### src/rtl/i2c_sensor_responder.sv
// I2C target that mirrors register writes as wr_vld/wr_addr/wr_data pulses.
// Define I2C_RESP_READBACK_EN to add the mirror memory and the read path.
module i2c_sensor_responder #(
  parameter logic [6:0] I2C_SLAVE_ADDR = 7'd16,
  parameter int         MEM_AW         = 6
) (
  input  logic        clk,
  input  logic        rst_n,
  input  logic        scl_i,
  input  logic        sda_i,
  output logic        sda_oe,
  output logic        wr_vld,
  output logic [15:0] wr_addr,
  output logic [7:0]  wr_data,
  output logic        busy
);

`ifdef I2C_RESP_READBACK_EN
  typedef enum logic [3:0] {
    IDLE, DEV_ADDR, DEV_ACK, REG_HI, REG_HI_ACK, REG_LO, REG_LO_ACK,
    WR_DATA, WR_ACK, RD_DATA, RD_ACK
  } state_t;
  localparam bit READ_OK = 1'b1;
`else
  typedef enum logic [3:0] {
    IDLE, DEV_ADDR, DEV_ACK, REG_HI, REG_HI_ACK, REG_LO, REG_LO_ACK,
    WR_DATA, WR_ACK
  } state_t;
  localparam bit READ_OK = 1'b0;
`endif

  state_t      state;
  logic        scl_p0, scl_p1, scl_p2;
  logic        sda_p0, sda_p1, sda_p2;
  logic        scl_rise, scl_fall, start_det, stop_det;
  logic        rx_state, rx_done, addr_ok;
  logic [2:0]  bit_cnt;
  logic [6:0]  sreg;
  logic [7:0]  byte_in;
  logic [7:0]  reg_hi;
  logic [15:0] ptr;
  logic        ack_phase;

`ifdef I2C_RESP_READBACK_EN
  logic        rw;
  logic [7:0]  rd_sreg;
  logic [7:0]  rd_byte;
  logic [7:0]  mem [0:(1<<MEM_AW)-1];

  always_ff @(posedge clk) begin
    if (wr_vld) mem[wr_addr[MEM_AW-1:0]] <= wr_data;
  end

  assign rd_byte = mem[ptr[MEM_AW-1:0]];
`else
  // MEM_AW only sizes the mirror memory, which this build leaves out.
  logic unused_mem_aw;
  assign unused_mem_aw = ^MEM_AW;
`endif

  // Stage p0/p1: synchronizer, stage p2: edge-detect history (bus idle = 1)
  always_ff @(posedge clk) begin
    if (!rst_n) begin
      scl_p0 <= 1'b1;
      scl_p1 <= 1'b1;
      scl_p2 <= 1'b1;
      sda_p0 <= 1'b1;
      sda_p1 <= 1'b1;
      sda_p2 <= 1'b1;
    end else begin
      scl_p0 <= scl_i;
      scl_p1 <= scl_p0;
      scl_p2 <= scl_p1;
      sda_p0 <= sda_i;
      sda_p1 <= sda_p0;
      sda_p2 <= sda_p1;
    end
  end

  always_comb begin
    scl_rise  = scl_p1 & ~scl_p2;
    scl_fall  = ~scl_p1 & scl_p2;
    start_det = scl_p1 & scl_p2 & sda_p2 & ~sda_p1;
    stop_det  = scl_p1 & scl_p2 & ~sda_p2 & sda_p1;
    byte_in   = {sreg, sda_p1};
    rx_state  = (state == DEV_ADDR) || (state == REG_HI) ||
                (state == REG_LO)   || (state == WR_DATA);
    rx_done   = rx_state && scl_rise && (bit_cnt == 3'd7);
    addr_ok   = (byte_in[7:1] == I2C_SLAVE_ADDR) && (READ_OK || !byte_in[0]);
  end

  always_ff @(posedge clk) begin
    if (!rst_n) begin
      state     <= IDLE;
      sda_oe    <= 1'b0;
      wr_vld    <= 1'b0;
      wr_addr   <= 16'h0000;
      wr_data   <= 8'h00;
      busy      <= 1'b0;
      ptr       <= 16'h0000;
      bit_cnt   <= 3'd0;
      ack_phase <= 1'b0;
    end else begin
      wr_vld <= 1'b0;
      if (stop_det) begin
        state     <= IDLE;
        sda_oe    <= 1'b0;
        busy      <= 1'b0;
        ack_phase <= 1'b0;
      end else if (start_det) begin
        // Pointer is kept so a repeated START can turn into a random read.
        state     <= DEV_ADDR;
        bit_cnt   <= 3'd0;
        ack_phase <= 1'b0;
      end else begin
        case (state)
          IDLE: ;
          DEV_ADDR: begin
            if (rx_done) begin
              if (addr_ok) begin
                state <= DEV_ACK;
                busy  <= 1'b1;
`ifdef I2C_RESP_READBACK_EN
                rw    <= byte_in[0];
`endif
              end else begin
                state <= IDLE;
              end
            end
          end
          REG_HI: begin
            if (rx_done) begin
              reg_hi <= byte_in;
              state  <= REG_HI_ACK;
            end
          end
          REG_LO: begin
            if (rx_done) begin
              ptr   <= {reg_hi, byte_in};
              state <= REG_LO_ACK;
            end
          end
          WR_DATA: begin
            if (rx_done) begin
              wr_vld  <= 1'b1;
              wr_addr <= ptr;
              wr_data <= byte_in;
              ptr     <= ptr + 16'd1;
              state   <= WR_ACK;
            end
          end
          // First SCL fall after the 8th bit pulls SDA, the next one releases it.
          DEV_ACK: begin
            if (scl_fall) begin
              if (!ack_phase) begin
                sda_oe    <= 1'b1;
                ack_phase <= 1'b1;
              end else begin
                ack_phase <= 1'b0;
                bit_cnt   <= 3'd0;
`ifdef I2C_RESP_READBACK_EN
                if (rw) begin
                  state   <= RD_DATA;
                  sda_oe  <= ~rd_byte[7];
                  rd_sreg <= {rd_byte[6:0], 1'b0};
                end else begin
                  state  <= REG_HI;
                  sda_oe <= 1'b0;
                end
`else
                state  <= REG_HI;
                sda_oe <= 1'b0;
`endif
              end
            end
          end
          REG_HI_ACK, REG_LO_ACK, WR_ACK: begin
            if (scl_fall) begin
              if (!ack_phase) begin
                sda_oe    <= 1'b1;
                ack_phase <= 1'b1;
              end else begin
                sda_oe    <= 1'b0;
                ack_phase <= 1'b0;
                bit_cnt   <= 3'd0;
                state     <= (state == REG_HI_ACK) ? REG_LO : WR_DATA;
              end
            end
          end
`ifdef I2C_RESP_READBACK_EN
          RD_DATA: begin
            if (scl_fall) begin
              sda_oe  <= ~rd_sreg[7];
              rd_sreg <= {rd_sreg[6:0], 1'b0};
            end
            if (scl_rise) begin
              bit_cnt <= bit_cnt + 3'd1;
              if (bit_cnt == 3'd7) state <= RD_ACK;
            end
          end
          RD_ACK: begin
            if (scl_fall && !ack_phase) begin
              sda_oe    <= 1'b0;
              ack_phase <= 1'b1;
            end else if (scl_rise && ack_phase) begin
              if (sda_p1) begin
                state     <= IDLE;
                ack_phase <= 1'b0;
              end else begin
                ptr <= ptr + 16'd1;
              end
            end else if (scl_fall && ack_phase) begin
              // Pointer already advanced on the initiator's ACK.
              state     <= RD_DATA;
              ack_phase <= 1'b0;
              bit_cnt   <= 3'd0;
              sda_oe    <= ~rd_byte[7];
              rd_sreg   <= {rd_byte[6:0], 1'b0};
            end
          end
`endif
          default: state <= IDLE;
        endcase
        if (rx_state && scl_rise) begin
          sreg    <= byte_in[6:0];
          bit_cnt <= bit_cnt + 3'd1;
        end
        if (rx_state && scl_fall) sda_oe <= 1'b0;
      end
    end
  end

endmodule

### config.mk
export PLATFORM = asap7
export DESIGN_NAME = i2c_sensor_responder
export DESIGN_NICKNAME = d
export VERILOG_FILES = /design/src/rtl/i2c_sensor_responder.sv
export SDC_FILE = /design/constraint.sdc
export NUM_CORES = 1
export LEC_CHECK = 0
export ABC_CLOCK_PERIOD_IN_PS = 304
export BUFFER_PORTS_ARGS = -buffer_cell BUFx2_ASAP7_75t_R
export CORE_ASPECT_RATIO = 0.9
export CORE_MARGIN = 2.5
export CORE_UTILIZATION = 40
export CORNER = TC
export DETAILED_ROUTE_END_ITERATION = 10
export PLACE_DENSITY_LB_ADDON = 0.2
export REMOVE_ABC_BUFFERS = 1
export SYNTH_ARGS = -nofsm -noshare
export SYNTH_HDL_FRONTEND = slang
export SYNTH_SLANG_ARGS = --single-unit
### constraint.sdc
# times in ps, capacitances in fF
create_clock -name clk -period 304 [get_ports clk]
set_input_delay 30.4 -clock clk [delete_from_list [all_inputs] [get_ports clk]]
set_output_delay 30.4 -clock clk [all_outputs]
set_load 1 [all_outputs]
### asap7_excerpts/config.mk
# From asap7/config.mk (excerpt)
# The design's config.mk overrides what is set with ?=.
export DONT_USE_CELLS          = *x1p*_ASAP7* *xp*_ASAP7*
export DONT_USE_CELLS          += SDF* ICG*
export IO_PLACER_H             ?= M4
export IO_PLACER_V             ?= M5
export MIN_ROUTING_LAYER       ?= M2
export MIN_CLK_ROUTING_LAYER   ?= M4
export MAX_ROUTING_LAYER       ?= M7
### asap7_excerpts/tech.lef
# From asap7/lef/asap7_tech_1x_201209.lef (excerpt)
LAYER M1
  TYPE ROUTING ;
  DIRECTION VERTICAL ;
  PITCH 0.036 ;
  WIDTH 0.018 ;
END M1
LAYER M2
  TYPE ROUTING ;
  DIRECTION HORIZONTAL ;
  WIDTH 0.018 ;
  PITCH 0.045 0.036 ;
END M2
LAYER M3
  TYPE ROUTING ;
  DIRECTION VERTICAL ;
  PITCH 0.036 ;
  WIDTH 0.018 ;
END M3
LAYER M4
  TYPE ROUTING ;
  DIRECTION HORIZONTAL ;
  PITCH 0.048 ;
  WIDTH 0.024 ;
END M4
LAYER M5
  TYPE ROUTING ;
  DIRECTION VERTICAL ;
  PITCH 0.048 ;
  WIDTH 0.024 ;
END M5
LAYER M6
  TYPE ROUTING ;
  DIRECTION HORIZONTAL ;
  PITCH 0.064 ;
  WIDTH 0.032 ;
END M6
LAYER M7
  TYPE ROUTING ;
  DIRECTION VERTICAL ;
  PITCH 0.064 ;
  WIDTH 0.032 ;
  TYPE ROUTING ;
  DIRECTION VERTICAL ;
END M7
# From asap7/lef/asap7sc7p5t_28_R_1x_220121a.lef (excerpt)
SITE asap7sc7p5t
  CLASS CORE ;
  SIZE 0.054 BY 0.270 ;
END asap7sc7p5t
### asap7_excerpts/setRC.tcl
# From asap7/setRC.tcl (excerpt)
# kohm/um and fF/um, for estimates until the routed wires are extracted.
set_layer_rc -layer M2 -resistance 4.62311E-02 -capacitance 1.84542E-01
set_layer_rc -layer M3 -resistance 3.63251E-02 -capacitance 1.53955E-01
set_layer_rc -layer M4 -resistance 2.03083E-02 -capacitance 1.89434E-01
set_layer_rc -layer M5 -resistance 1.93005E-02 -capacitance 1.71593E-01
set_layer_rc -layer M6 -resistance 1.18619E-02 -capacitance 1.76146E-01
set_layer_rc -layer M7 -resistance 1.25311E-02 -capacitance 1.47030E-01
set_wire_rc -signal -resistance 3.23151E-02 -capacitance 1.73323E-01
set_wire_rc -clock -resistance 5.13971E-02 -capacitance 1.44549E-01
### asap7_excerpts/cells.lib
/* Excerpt of the cell library that the flow read, with its values unchanged. Cells: for some kinds
   of gate, the type with the most total area after synthesis of the first run. It also covers part
   of the worst setup path after synthesis of the first run. Some of that path's arcs have their
   delay table, with only the index points near the path's slews and loads. Where several tables fit
   an arc's edges, the slowest sets its delay; tables that set no delay on this path are left out.
   The other tables are samples, cut to their first index points. Units and nominal conditions, the
   same in each file, are given once. Everything else is left out. */
/* asap7/lib/NLDM/asap7sc7p5t_INVBUF_RVT_TT_nldm_220122.lib.gz */
library (asap7sc7p5t_INVBUF_RVT_TT_nldm_211120) {
  delay_model : table_lookup;
  capacitive_load_unit (1,ff);
  leakage_power_unit : "1pW";
  time_unit : "1ps";
  voltage_unit : "1V";
  nom_temperature : 25;
  nom_voltage : 0.7;
  operating_conditions (PVT_0P7V_25C) {
    process : 1;
    temperature : 25;
    voltage : 0.7;
  }
  lu_table_template (delay_template_7x7_x1) {
    variable_1 : input_net_transition;
    variable_2 : total_output_net_capacitance;
  }
  cell (BUFx3_ASAP7_75t_R) {
    area : 0.08748;
    pin (Y) {
      direction : output;
      function : "A";
      timing () {
        related_pin : "A";
        timing_sense : positive_unate;
        timing_type : combinational;
        cell_fall (delay_template_7x7_x1) {
          index_1 ("5, 10, 20, 40");
          index_2 ("5.76, 11.52");
          values ( \
            "22.6254, 29.2754", \
            "24.3236, 30.9962", \
            "27.9728, 34.4761", \
            "34.4179, 41.1153" \
          );
        }
      }
    }
    pin (A) {
      direction : input;
      capacitance : 0.62959;
    }
  }
  cell (INVx1_ASAP7_75t_R) {
    area : 0.04374;
    leakage_power () {
      value : 51.1588;
    }
    pin (Y) {
      direction : output;
      function : "!A";
    }
    pin (A) {
      direction : input;
      capacitance : 0.619928;
    }
  }
}
/* asap7/lib/NLDM/asap7sc7p5t_OA_RVT_TT_nldm_211120.lib.gz */
library (asap7sc7p5t_OA_RVT_TT_nldm_211120) {
  lu_table_template (delay_template_7x7_x1) {
    variable_1 : input_net_transition;
    variable_2 : total_output_net_capacitance;
  }
  cell (OA211x2_ASAP7_75t_R) {
    area : 0.11664;
    leakage_power () {
      value : 158.446;
    }
    pin (Y) {
      direction : output;
      function : "(A1 * B * C) + (A2 * B * C)";
    }
    pin (A1) {
      direction : input;
      capacitance : 0.488092;
    }
    pin (A2) {
      direction : input;
      capacitance : 0.516908;
    }
    pin (B) {
      direction : input;
      capacitance : 0.393812;
    }
    pin (C) {
      direction : input;
      capacitance : 0.404454;
    }
  }
  cell (OA21x2_ASAP7_75t_R) {
    area : 0.10206;
    pin (Y) {
      direction : output;
      function : "(A1 * B) + (A2 * B)";
      timing () {
        related_pin : "B";
        timing_sense : positive_unate;
        timing_type : combinational;
        when : "(A1 * !A2)";
        cell_rise (delay_template_7x7_x1) {
          index_1 ("10, 20");
          index_2 ("1.44, 2.88");
          values ( \
            "22.9436, 26.6196", \
            "25.2324, 28.9025" \
          );
        }
      }
    }
    pin (A1) {
      direction : input;
      capacitance : 0.554684;
    }
    pin (A2) {
      direction : input;
      capacitance : 0.584891;
    }
    pin (B) {
      direction : input;
      capacitance : 0.572654;
    }
  }
}
/* asap7/lib/NLDM/asap7sc7p5t_SEQ_RVT_TT_nldm_220123.lib */
library (asap7sc7p5t_SEQ_RVT_TT_nldm_220123) {
  lu_table_template (delay_template_7x7) {
    variable_1 : input_net_transition;
    variable_2 : total_output_net_capacitance;
  }
  power_lut_template (passive_power_template_7x1) {
    variable_1 : input_transition_time;
  }
  cell (DFFHQNx1_ASAP7_75t_R) {
    area : 0.2916;
    leakage_power () {
      value : 229.737;
    }
    pin (QN) {
      direction : output;
      function : "IQN";
      timing () {
        related_pin : "CLK";
        timing_sense : non_unate;
        timing_type : rising_edge;
        cell_fall (delay_template_7x7) {
          index_1 ("5, 10");
          index_2 ("2.88, 5.76");
          values ( \
            "58.9449, 71.3712", \
            "60.6831, 73.1098" \
          );
        }
      }
    }
    pin (CLK) {
      direction : input;
      capacitance : 0.474736;
      internal_power () {
        when : "(!D * !QN)";
        fall_power (passive_power_template_7x1) {
          index_1 ("5, 10");
          values ( \
            "0.573837, 0.570405" \
          );
        }
      }
    }
    pin (D) {
      direction : input;
      capacitance : 0.558822;
    }
    ff (IQN,IQNN) {
      clocked_on : "CLK";
      next_state : "!D";
    }
  }
}
/* asap7/lib/NLDM/asap7sc7p5t_SIMPLE_RVT_TT_nldm_211120.lib.gz */
library (asap7sc7p5t_SIMPLE_RVT_TT_nldm_211120) {
  lu_table_template (delay_template_7x7_x1) {
    variable_1 : input_net_transition;
    variable_2 : total_output_net_capacitance;
  }
  power_lut_template (power_template_7x7_x1) {
    variable_1 : input_transition_time;
    variable_2 : total_output_net_capacitance;
  }
  cell (NAND2x1_ASAP7_75t_R) {
    area : 0.08748;
    leakage_power () {
      value : 91.2355;
    }
    pin (Y) {
      direction : output;
      function : "(!A) + (!B)";
      timing () {
        related_pin : "B";
        timing_sense : negative_unate;
        timing_type : combinational;
        cell_rise (delay_template_7x7_x1) {
          index_1 ("10, 20");
          index_2 ("0.72, 1.44");
          values ( \
            "10.162, 13.1686", \
            "13.3084, 16.7799" \
          );
        }
      }
      internal_power () {
        related_pin : "B";
        rise_power (power_template_7x7_x1) {
          index_1 ("5, 10");
          index_2 ("0.72, 1.44, 2.88");
          values ( \
            "0.193895, 0.201608, 0.207855", \
            "0.186267, 0.19231, 0.1993" \
          );
        }
      }
    }
    pin (A) {
      direction : input;
      capacitance : 0.990183;
    }
    pin (B) {
      direction : input;
      capacitance : 0.990331;
    }
  }
  cell (OR4x1_ASAP7_75t_R) {
    area : 0.10206;
    pin (Y) {
      direction : output;
      function : "(A) + (B) + (C) + (D)";
      timing () {
        related_pin : "B";
        timing_sense : positive_unate;
        timing_type : combinational;
        cell_fall (delay_template_7x7_x1) {
          index_1 ("20, 40");
          index_2 ("0.72, 1.44");
          values ( \
            "37.5363, 41.6042", \
            "42.1769, 46.2311" \
          );
        }
      }
    }
    pin (A) {
      direction : input;
      capacitance : 0.596175;
    }
    pin (B) {
      direction : input;
      capacitance : 0.551855;
    }
    pin (C) {
      direction : input;
      capacitance : 0.547777;
    }
    pin (D) {
      direction : input;
      capacitance : 0.567232;
    }
  }
}
Yosys cells after proc, flatten, opt, wreduce, memory -nomap -nowiden

Cells that the tools add are included.

Equal/unequal tests: 27
$add $sub $neg: 2
Muxes and demuxes: 25
Bitwise logic cells: 16
Reductions and logical operators: 30

Operator list:

| cell                                                            | number |
|---|---|
| 16-bit 2-to-1 mux                                               | 2 |
| 4-bit 2-to-1 mux                                                | 8 |
| 16-bit case mux with 2 select lines                             | 1 |
| 4-bit case mux with 7 select lines                              | 1 |
| 3-bit != test, second input constant                            | 8 |
| 2-bit != test, second input constant                            | 9 |
| 9-bit AND reduction                                             | 2 |
| 16-bit by 1-bit adder with 16-bit output, second input constant | 1 |
| 4-bit by 3-bit == test with 1-bit output, second input constant | 4 |
| 4-bit AND reduction                                             | 4 |
| 3-bit 2-to-1 mux                                                | 5 |
| 5-bit AND reduction                                             | 2 |
| 1-bit inverter                                                  | 9 |
| 3-bit nonzero test                                              | 3 |
| 4-bit by 2-bit == test with 1-bit output, second input constant | 2 |
| 4-bit OR reduction                                              | 2 |
| 1-bit bitwise AND                                               | 7 |
| 7-bit by 5-bit == test with 1-bit output, second input constant | 1 |
| 1-bit 2-to-1 mux                                                | 6 |
| 2-bit nonzero test                                              | 3 |
| 3-bit OR reduction                                              | 2 |
| 4-bit by 1-bit == test with 1-bit output, second input constant | 1 |
| 4-bit == test, second input constant                            | 1 |
| 1-bit logical AND                                               | 4 |
| 9 further kinds                                                 | 12 |

Input port bits: 4
Bits in registers: 72
Output and inout bits: 27
Logic and storage cells: 118

Depth between registers and ports, before layout

Gate-level depths: netlist of the first run.

Word-level depth: 9
Mapped depth: 8
Gate-level depth less buffers: 5

Worst setup path before layout of the first run

OpenSTA, ideal clock, no wires.

Path type: register -> register
Start: register bit_cnt[0]
End: register reg_hi[5]
Period minus slack after synthesis: 307.4 ps
Path buffers: 2
Stages on the path, launching flop included: 8
Arrival: 289.2 ps
Library setup time: 18.2 ps
Data required time: 285.8 ps
Setup slack: -3.4 ps
Path through: DFFHQNx1 > OR3x1 > OR5x1 > OR4x1 > BUFx3 > BUFx3 > NAND2x1 > OA21x2

Cells in the longest elaborated chain, start to end: 3

Ends and longest elaborated chain:

| item                          | RTL line | RTL |
|---|---|---|
| start: declaration            | 37       | `logic [2:0] bit_cnt;` |
| start signal: assignment      | 226      | `bit_cnt <= bit_cnt + 3'd1;` |
| 3-bit == test                 | 88       | `rx_done = rx_state && scl_rise && (bit_cnt == 3'd7);` |
| 1-bit logical AND             | 88       |  |
| 5-bit AND reduction (no line) | -        |  |
| end signal: assignment        | 133      | `reg_hi <= byte_in;` |
| end: declaration              | 40       | `logic [7:0] reg_hi;` |

Every way passes these cells.
A chain may end at the register's enable or synchronous reset.

Worst setup path in the final report of the first run

Start: register bit_cnt[1]
End: register wr_addr[13]

Cells in the longest elaborated chain, start to end: 3

Ends and longest elaborated chain:

| item                          | RTL line | RTL |
|---|---|---|
| 3-bit == test                 | 88       |  |
| 1-bit logical AND             | 88       |  |
| 4-bit AND reduction (no line) | -        |  |
| end signal: assignment        | 146      | `wr_addr <= ptr;` |
| end: declaration              | 13       | `output logic [15:0] wr_addr,` |

Every way passes these cells.

Use of the excerpt's cells after synthesis of the first run

Cells by type:

| cell             | number | total area (µm²) |
|---|---|---|
| DFFHQNx1         | 72     | 20.995 |
| NAND2x1          | 47     | 4.112 |
| OA211x2          | 31     | 3.616 |
| OA21x2           | 29     | 2.960 |
| INVx1            | 62     | 2.712 |
| OR4x1            | 8      | 0.816 |
| BUFx3            | 6      | 0.525 |
| other types (25) | 145    | 14.493 |
| total            | 400    | 50.228 |

Cell delays on the worst setup path before layout of the first run

OpenSTA, ideal clock, no wires.

Path type: register -> register
Launch clock arrival: 0.0 ps

Arcs:

| cell     | timing arc | transitions  | input transition (ps) | output load (fF) | arc delay (ps) | output arrival (ps) |
|---|---|---|---|---|---|---|
| DFFHQNx1 | CLK -> QN  | rise -> fall | 0.0                   | 4.52             | 64.3           | 64.3 |
| OR3x1    | B -> Y     | fall -> fall | 45.3                  | 0.51             | 35.3           | 99.6 |
| OR5x1    | E -> Y     | fall -> fall | 11.3                  | 3.08             | 59.4           | 159.0 |
| OR4x1    | B -> Y     | fall -> fall | 32.9                  | 0.63             | 40.0           | 199.0 |
| BUFx3    | A -> Y     | fall -> fall | 14.1                  | 6.57             | 26.7           | 225.7 |
| BUFx3    | A -> Y     | fall -> fall | 19.3                  | 6.66             | 28.7           | 254.5 |
| NAND2x1  | B -> Y     | fall -> rise | 19.5                  | 0.57             | 12.4           | 266.9 |
| OA21x2   | B -> Y     | rise -> rise | 16.8                  | 0.56             | 22.2           | 289.2 |

Arrival: 289.2 ps
Data required time: 285.8 ps
Setup slack: -3.4 ps

==> results of run 1 <==
Yosys cell counts, drive strengths merged, types with 7 or more instances:
library cell	n
OA211	31
NAND2	47
OAI21	9
AND3	11
AO32	7
BUF	25
OR3	13
DFFHQN	72
NOR2	7
OR4	8
AO21	22
OR2	9
INV	63
OA21	29
AND2	13
cells in the final DEF (no fill, tap or decap), types with 6 or more instances in the layout:
cell type  count
AND2x2        13
AND3x1        11
AND4x1         6
AO21x1        22
AO32x1         7
AOI21x1        6
BUFx2         34
BUFx3         19
BUFx4          9
DFFHQNx1      72
INVx1         62
NAND2x1       47
NOR2x1         7
OA211x2       31
OA21x2        29
OAI21x1        9
OR2x2          9
OR3x1         13
OR4x1          8
OR5x1          6
path summary, 6_finish.rpt:
| path | startpoint | to | slack [ps] |
|---|---|---|---|
| worst max register to register | bit_cnt[1] | wr_addr[13] | 8 |
| worst min-delay path | scl_i | scl_p0 | 5 |
| worst max-delay path | bit_cnt[1] | wr_addr[13] | 8 |
| worst min register to register | scl_p0 | scl_p1 | 46 |
power groups by stage:
| stage | sequential (uW) | combinational [uW] | clock (uW) |
|---|---|---|---|
| final | 292 | 42.2 | 289 |
| after global routing | 292 | 44.9 | 300 |
| after CTS | 292 | 42.2 | 292 |
| after detailed placement | 303 | 41.6 | 0 |
| after global placement | 303 | 41.4 | 0 |
| after floorplan | 303 | 30.2 | 0 |
worst register-to-register path, delay by kind of cell (launching register included):
| family | cells | stage delay, ps |
|---|---|---|
| AO/OA/AOI/OAI | 1 | 28 |
| buffers and inverters | 1 | 33 |
| AND/OR/NAND/NOR | 4 | 167 |
| flip-flops | 1 | 57 |
layout make-up:
cell class                      instances  share of cell area [%]
Timing Repair Buffer                   56                    8.07
Multi-Input combinational cell        240                    42.2
Sequential cell                        72                    36.2
Inverter                               63                    4.78
Tap cell                               76                    3.82
Clock buffer                           16                    4.88
flip-flops by register name (all words and copies together) (netlist names), 3 cells and up:
signal,cells
sreg,7
bit_cnt,3
reg_hi,8
wr_addr,16
wr_data,8
ptr,16
state,4
metrics by stage:
step	worst slack (ps)	power [uW]	std cells	util, %
6_report	8.14	623	523	48.0
5_1_grt	0.977	637	523	48.0
4_1_cts	9.68	625	522	47.9
3_5_place_dp	9.57	345	504	45.4
3_3_place_gp	12.7	345	504	45.4
2_1_floorplan	-111	334	375	-
metal layers:
| metal | GRT usage, % | up-vias | wire (um) |
|---|---|---|---|
| M1 | - | 1444 | - |
| M2 | 10.7 | 1901 | 422 |
| M3 | 8.01 | 146 | 425 |
| M4 | 2.07 | 24 | 85 |
| M5 | 1.09 | 0 | 21 |
| M6 | 0 | 0 | 0 |
| M7 | 0 | - | 0 |
cell families (layout without fill, tap and decap cells):
family	Yosys count	count (layout)	synth area share [%]
adder cells (fa/ha/maj)	1	1	0.261
flip-flops	72	72	41.8
AO/OA/AOI/OAI	114	114	25.3
XOR/XNOR	3	3	0.958
buffers and inverters	88	135	9.46
AND/OR/NAND/NOR	122	122	22.2
repair_timing:
item / 4_1_cts / 5_1_grt
endpoints found under the hold margin: 2 / 1
hold buffers: 2 / 1
gates resized for setup: 0 / 2
setup endpoints to repair: 0 / 3
==> results.py, run 1 <==
metrics = {
    "route": {
        "first_pass_iters": 4,
        "drt-total-wl_um": 955,
        "drc": 0,
        "dr.first_iter.drc_count": 83,
        "post_drt_wl_per_cell_um": 1.83,
        "vias": 3515,
        "ant_nets": 0,
        "via_per_inst": 6.72,
    },
    "critical_path": {
        "r2r_cells": 6,
        "critPathCaptureType": "register",
        "cpMaxStageDelayCell": "OR5x1",
        "cp-start-kind": "register",
        "cp_num_buf_inv": 1,
        "path_max_fanout": 30,
        "arrival_ps": 348,
        "cp_top_family": "simple AND/OR/NAND/NOR gates",
        "worst-path-stages": 6,
        "crit_type": "register to register",
        "crit_chain": "OR3x1 -> OR5x1 -> OR4x1 -> BUFx10 -> NAND2x1 -> OA211x2",
        "cp_data_required_time_ps": 356,
        "slowest_delay_ps": 57,
    },
    "clocking": {
        "clockBufferDepth": 2,
        "root_buffer": "BUFx4",
        "cts_max_level": 3,
        "cts.clk_slew.worst_paths_ps": 23,
        "clock_latency_ps": 63,
        "cts_tree": "done",
        "cts_setup_buffers": 0,
        "cts.sinks": 72,
        "cts_buffers": 9,
    },
    "global_route": {
        "globalRouteOverflowTotal": 0,
        "grt_max_degree": 53,
        "grt_use_total_pct": 4.48,
        "grt_pass1_wl_um": 1560,
        "first_global_vias": 3210,
    },
    "place": {
        "portBuffers": 30,
        "routabilityCongestion": 0.529,
        "place_hpwl_um": 691,
        "place_area_um2": 54.8,
    },
    "power": {
        "cellPowerDensity_nw_per_um2": 10700,
        "irDropWorstVdd_uv": 3270,
        "clock_power_share_pct": 46.4,
        "switching_share_pct": 20.7,
        "p_sw_uw": 129,
        "comb_power_share_pct": 6.8,
        "p_int_uw": 494,
        "leakage_uw": 0.0589,
        "seq_power_share_pct": 46.8,
    },
    "synthesis": {
        "synthCells": 400,
        "synth.top_cell.area_share_pct": 41.8,
        "syn_avg_cell_area_um2": 0.126,
        "ys_async_sr_fraction_pct": 0,
        "netlist_area_um2": 50.2,
        "synth-main-ff-cell": "DFFHQNx1",
        "ys_warn_count": 1,
        "ys_ff_latch": 72,
        "synth_cell_types": 32,
        "ys_seq_area_share_pct": 41.8,
        "synth_area_leaders": "DFFHQNx1, NAND2x1, OA211x2",
        "yosys.area.top_type": "DFFHQNx1",
    },
    "sta": {
        "fin_crit_sh_pct": 97.3,
        "slew_headroom_pct": 76.9,
        "rsz0062_at_grt": "false",
        "setup_viol": 0,
        "clock-skew-final_ps": 4.30,
        "hold_viol": 0,
        "worst_hold_slack_ps": 4.54,
        "final_max_slew_viol_count": 0,
        "worst_slew_pin_slew_ps": 74.1,
        "fmax_mhz": 3380,
        "setup_tns_ps": 0,
        "period_minus_slack_ps": 296,
    },
    "floorplan": {
        "placementRows": 38,
        "start_util_pct": 41.6,
        "die_w_um": 16.8,
        "ios": 31,
        "die-area_um2": 263,
        "die_y_um": 15.6,
        "core_um2": 121,
    },
    "final_layout": {
        "area_delta_synth_final_pct": 15.4,
        "multi_input_area_um2": 24.5,
        "nets": 446,
        "antenna_cells": 0,
        "regArea_um2": 21.0,
        "fillCellCount": 633,
        "fin_area_um2": 58.0,
        "drive_gt1_share_pct": 36.2,
    },
    "job": {
        "maxCapViolations": 0,
    },
    "run_status": {
        "outcome": "finished, final reports clean",
    },
    "min_path": {
        "hold_path_depth": 3,
        "hold_path.class": "input port to register",
    },
}
Power figures use the tool's default switching activity.
==> run 2, diff against run 1 <==
- ABC_CLOCK_PERIOD_IN_PS: 304 -> 340
- clock period: 304 -> 340 ps (I/O delays scaled with it)
==> run 2 against run 1 <==
Effect of this change: count of clock-buffer cells in the layout did not move; die area unchanged; worst hold slack improved by 3.2 ps; design area decreased by 2.9%; total power fell by 22%; largest power group unchanged; sequential power fell by 11%; setup slack improved by 15 ps; clock skew down 0.59 ps; register-to-register slack better by 15 ps; first-iteration DRC count is 77% higher; cell count is 1.3% lower; maximum frequency is 6.8% lower.
==> results.py, run 2 (synthesis results as in run 1) <==
metrics = {
    "critical_path": {
        "crit_type": "register to register",
        "path_max_fanout": 30,
        "cp_top_family": "simple AND/OR/NAND/NOR gates",
        "worst-path-stages": 6,
        "cp_num_buf_inv": 1,
        "critPathCaptureType": "register",
        "cp_data_required_time_ps": 391,
        "arrival_ps": 368,
        "cp-start-kind": "register",
        "crit_chain": "OR3x1 -> OR5x1 -> OR4x1 -> BUFx3 -> NAND2x1 -> OA211x2",
        "cpMaxStageDelayCell": "OR5x1",
        "slowest_delay_ps": 62,
        "r2r_cells": 6,
    },
    "route": {
        "wl_m3_um": 409,
        "drt-total-wl_um": 931,
        "post_drt_wl_per_cell_um": 1.80,
        "via_per_inst": 6.49,
        "drt-m2-wl_um": 422,
        "m4_length_um": 77,
        "drc": 0,
        "ant_nets": 0,
        "first_pass_iters": 4,
        "vias": 3348,
        "dr.first_iter.drc_count": 147,
    },
    "final_layout": {
        "fillCellCount": 630,
        "final_common_cell": "DFFHQNx1",
        "antenna_cells": 0,
        "top_regs": "ptr: 16 flops, wr_addr: 16 flops",
        "regArea_um2": 21.0,
        "layout_common_cells": "DFFHQNx1, INVx1, NAND2x1, BUFx2, OA211x2",
        "final_util_pct": 46.6,
        "area_delta_synth_final_pct": 12.0,
        "drive_gt1_share_pct": 35.2,
        "nets": 439,
        "multi_input_area_um2": 24.5,
    },
    "sta": {
        "worst_slew_pin_slew_ps": 116,
        "fmax_mhz": 3150,
        "rsz0062_at_grt": "false",
        "setup_viol": 0,
        "slew_headroom_pct": 63.7,
        "period_minus_slack_ps": 317,
        "fin_crit_sh_pct": 93.3,
        "final_max_slew_viol_count": 0,
        "clock-skew-final_ps": 3.71,
        "hold_viol": 0,
        "worst_slack_ps": 22.7,
    },
    "floorplan": {
        "die_y_um": 15.6,
        "core_um2": 121,
        "die-area_um2": 263,
        "start_util_pct": 41.6,
        "die_w_um": 16.8,
        "placementRows": 38,
        "ios": 31,
    },
    "run_status": {
        "outcome": "finished, final reports clean",
    },
    "min_path": {
        "hold_path.class": "input port to register",
        "hold_path_depth": 3,
    },
    "global_route": {
        "grt_pass1_wl_um": 1540,
        "first_global_vias": 3109,
        "grt_max_degree": 53,
        "globalRouteOverflowTotal": 0,
        "grt_use_total_pct": 4.50,
    },
    "clocking": {
        "root_buffer": "BUFx4",
        "clockBufferDepth": 2,
        "cts.sinks": 72,
        "cts_tree": "done",
        "cts_max_level": 3,
        "cts_setup_buffers": 0,
        "cts_buffers": 9,
        "clock_latency_ps": 63,
        "cts.clk_slew.worst_paths_ps": 22,
    },
    "job": {
        "maxCapViolations": 0,
    },
    "power": {
        "cellPowerDensity_nw_per_um2": 8680,
        "irDropWorstVdd_uv": 2030,
        "leakage_uw": 0.0555,
    },
    "place": {
        "routabilityCongestion": 0.539,
        "place_hpwl_um": 683,
        "place_ws_ps": 26.6,
        "portBuffers": 30,
    },
}
## run 2: changes by cell type in the layout (fill, tap and decap cells not counted), sizes merged
cell / before / now
BUF: 72 / 65
## run 2: worst min-delay path: cells and delay by family
family	cells	cell delay [ps]
simple gates	1	21
buf+inv	2	31
## run 2: where the power goes
part / leakage (uW) / switching, uW / internal [uW]
clock: 0.00258 / 83.8 / 107
sequential: 0.0159 / 5.22 / 256
combinational: 0.0370 / 18.7 / 17.3
total: 0.0555 / 108 / 381
## run 2: layout make-up
cell class | count | area share (%)
multi-input cells | 240 | 43.5
flip-flops and latches | 72 | 37.3
repair buffers | 49 | 6.79
inverters | 63 | 4.92
well taps | 76 | 3.94
clock buffers | 16 | 3.55
## run 2: path summary, 6_finish.rpt
kind,slack [ps],from,to
max reg2reg,23,bit_cnt[0],wr_addr[11]
min reg2reg,46,sda_p0,sda_p1
min,8,scl_i,scl_p0
max,23,bit_cnt[0],wr_addr[11]
## run 2: routing by layer
metal,vias to the layer above,share of wire (%),GRT usage (%)
M1,1430,-,-
M2,1780,45,10.3
M3,114,44,7.97
M4,24,8.3,2.56
M5,0,2.3,1.18
M6,0,0,0
M7,-,0,0
## run 2: repair_timing
action	CTS	global route
hold endpoints to repair	2	0
resized for setup	0	0
hold buffers	2	0
## run 2: per-stage QoR
| stage | TNS, ps | instances | hold slack [ps] | instance area [um2] | total power, uW |
|---|---|---|---|---|---|
| final | 0 | 516 | 7.72 | 56.3 | 488 |
| after global routing | 0 | 516 | 2.96 | 56.3 | 503 |
| after CTS | 0 | 516 | 5.83 | 56.3 | 492 |
| after detailed placement | 0 | 498 | 46.0 | 54.1 | 307 |
| after global placement | 0 | 498 | 45.8 | 54.1 | 307 |
| after floorplan | -1799 | 375 | 28.7 | 48.2 | 298 |
==> run 3, diff against run 2 <==
- BUFFER_PORTS_ARGS: -buffer_cell BUFx2_ASAP7_75t_R -> default
- DONT_BUFFER_PORTS: default -> 1
==> run 3 against run 2 <==
Effect of this change: count of clock-buffer cells in the layout shrank 3; first-iteration DRC count shrank 51%; combinational power is essentially flat; cell count shrank 5.4%; clock power grew 17%; utilization shrank 1.3 points; highest routed layer unchanged; die area is the same; flip-flop and latch count is the same; via count grew 0.87%.
==> results.py, run 3 (synthesis results as in run 1) <==
metrics = {
    "final_layout": {
        "fin_cells": 488,
        "fin_area_um2": 54.8,
        "final_util_pct": 45.3,
        "layout_common_cells": "DFFHQNx1, INVx1, NAND2x1, OA211x2, OA21x2",
        "nets": 412,
        "antenna_cells": 0,
        "drive_gt1_share_pct": 30.8,
        "top_regs": "ptr: 16 flops, wr_addr: 16 flops",
        "area_delta_synth_final_pct": 9.03,
        "final_common_cell": "DFFHQNx1",
    },
    "sta": {
        "slew_headroom_pct": 50.0,
        "hold_viol": 0,
        "setup_viol": 0,
        "fmax_mhz": 3090,
        "clock-skew-final_ps": 3.87,
        "fin_crit_sh_pct": 95.1,
        "worst_slew_pin_slew_ps": 160,
        "setup_tns_ps": 0,
        "period_minus_slack_ps": 323,
        "final_max_slew_viol_count": 0,
        "rsz0062_at_grt": "false",
    },
    "critical_path": {
        "crit_chain": "OR3x1 -> OR5x1 -> OR4x1 -> BUFx3 -> NAND2x1 -> OA211x2",
        "slowest_delay_ps": 64,
        "r2r-end": "wr_addr[11]",
        "cp-start-kind": "register",
        "cp_data_required_time_ps": 392,
        "cpMaxStageDelayCell": "DFFHQNx1",
        "path_max_fanout": 26,
        "arrival_ps": 375,
        "r2r_cells": 6,
        "cp_top_family": "simple AND/OR/NAND/NOR gates",
        "crit_type": "register to register",
        "critPathCaptureType": "register",
        "timing.rr.start": "bit_cnt[0]",
        "rrSetupSlack_ps": 17,
        "cp_num_buf_inv": 1,
    },
    "route": {
        "drc": 0,
        "drt-total-wl_um": 937,
        "vias": 3377,
        "first_pass_iters": 4,
        "ant_nets": 0,
        "via_per_inst": 6.92,
        "dr.first_iter.drc_count": 72,
        "post_drt_wl_per_cell_um": 1.92,
    },
    "floorplan": {
        "ios": 31,
        "start_util_pct": 41.6,
        "die-area_um2": 263,
        "placementRows": 38,
        "core_um2": 121,
        "die_y_um": 15.6,
        "die_w_um": 16.8,
    },
    "place": {
        "place_area_um2": 52.0,
        "routabilityCongestion": 0.537,
        "portBuffers": 0,
        "place_inst": 467,
        "place_hpwl_um": 670,
    },
    "power": {
        "irDropWorstVdd_uv": 2880,
        "cellPowerDensity_nw_per_um2": 9480,
        "totalPowerFinal_uw": 519,
        "leakage_uw": 0.0530,
    },
    "clocking": {
        "clockBufferDepth": 2,
        "cts_buffers": 9,
        "cts_max_level": 3,
        "cts.clk_slew.worst_paths_ps": 23,
        "cts.sinks": 72,
        "clock_latency_ps": 63,
        "root_buffer": "BUFx4",
        "cts_tree": "done",
        "ctsResizeCount": 0,
    },
    "global_route": {
        "globalRouteOverflowTotal": 0,
        "grt_max_degree": 51,
        "grt_use_total_pct": 4.42,
        "first_global_vias": 3025,
        "grt_pass1_wl_um": 1510,
    },
    "min_path": {
        "hold_path.class": "input port to register",
        "min_to": "ptr[1]",
        "hold_path_depth": 2,
        "min_from": "rst_n",
    },
    "run_status": {
        "outcome": "finished, final reports clean",
    },
    "job": {
        "maxCapViolations": 0,
    },
}
==> run 3: area by class of cell <==
type | instances | area [um2]
clock buffers | 13 | 2.20
clock inverters | 2 | 0.146
fillers | 618 | 66.0
inverters | 63 | 2.77
multi-input cells | 240 | 24.5
flip-flops and latches | 72 | 21.0
well taps | 76 | 2.22
repair buffers | 22 | 1.95
==> run 3: routing by layer <==
metal	global-route usage, %	vias up	wire length (um)
M2	10.4	1847	421
M4	2.43	23	82
M3	7.88	132	416
M5	0.922	0	17
M6	0	0	0
M1	-	1375	-
M7	0	-	0
==> run 3: worst max path at each step <==
stage	from	to	slack, ps	depth (start not counted)
final	bit_cnt[0]	wr_addr[11]	17	6
after global routing	bit_cnt[0]	wr_addr[11]	8	6
after CTS	bit_cnt[0]	wr_addr[14]	23	6
after detailed placement	bit_cnt[0]	wr_addr[14]	23	6
after global placement	bit_cnt[0]	wr_addr[15]	27	6
after floorplan	state[3]	wr_addr[0]	-75	5
==> run 3: worst reg2reg max path, stage delays in order, from the launching register on <==
cell      delay (ps)
DFFHQNx1          64
OR3x1             34
OR5x1             62
OR4x1             47
BUFx3             39
NAND2x1           37
OA211x2           29
==> run 3: through the flow <==
step | setup slack (ps) | hold WS (ps)
after detailed placement | 23.0 | 38.8
final | 16.6 | 5.89
after global routing | 7.80 | 3.27
after global placement | 26.6 | 36.8
after CTS | 23.0 | 3.09
after floorplan | -74.8 | 28.7
==> run 3: timing repair <==
item	CTS	global route
hold buffers	6	0
setup buffers	0	0
endpoints found under the hold margin	52	0
==> run 3: power by group <==
group / leakage, uW / internal (uW) / total [uW] / switching [uW]
clock: 0.00327 / 133 / 223 / 90.0
combinational: 0.0339 / 17.0 / 35.7 / 18.6
sequential: 0.0159 / 256 / 261 / 5.31
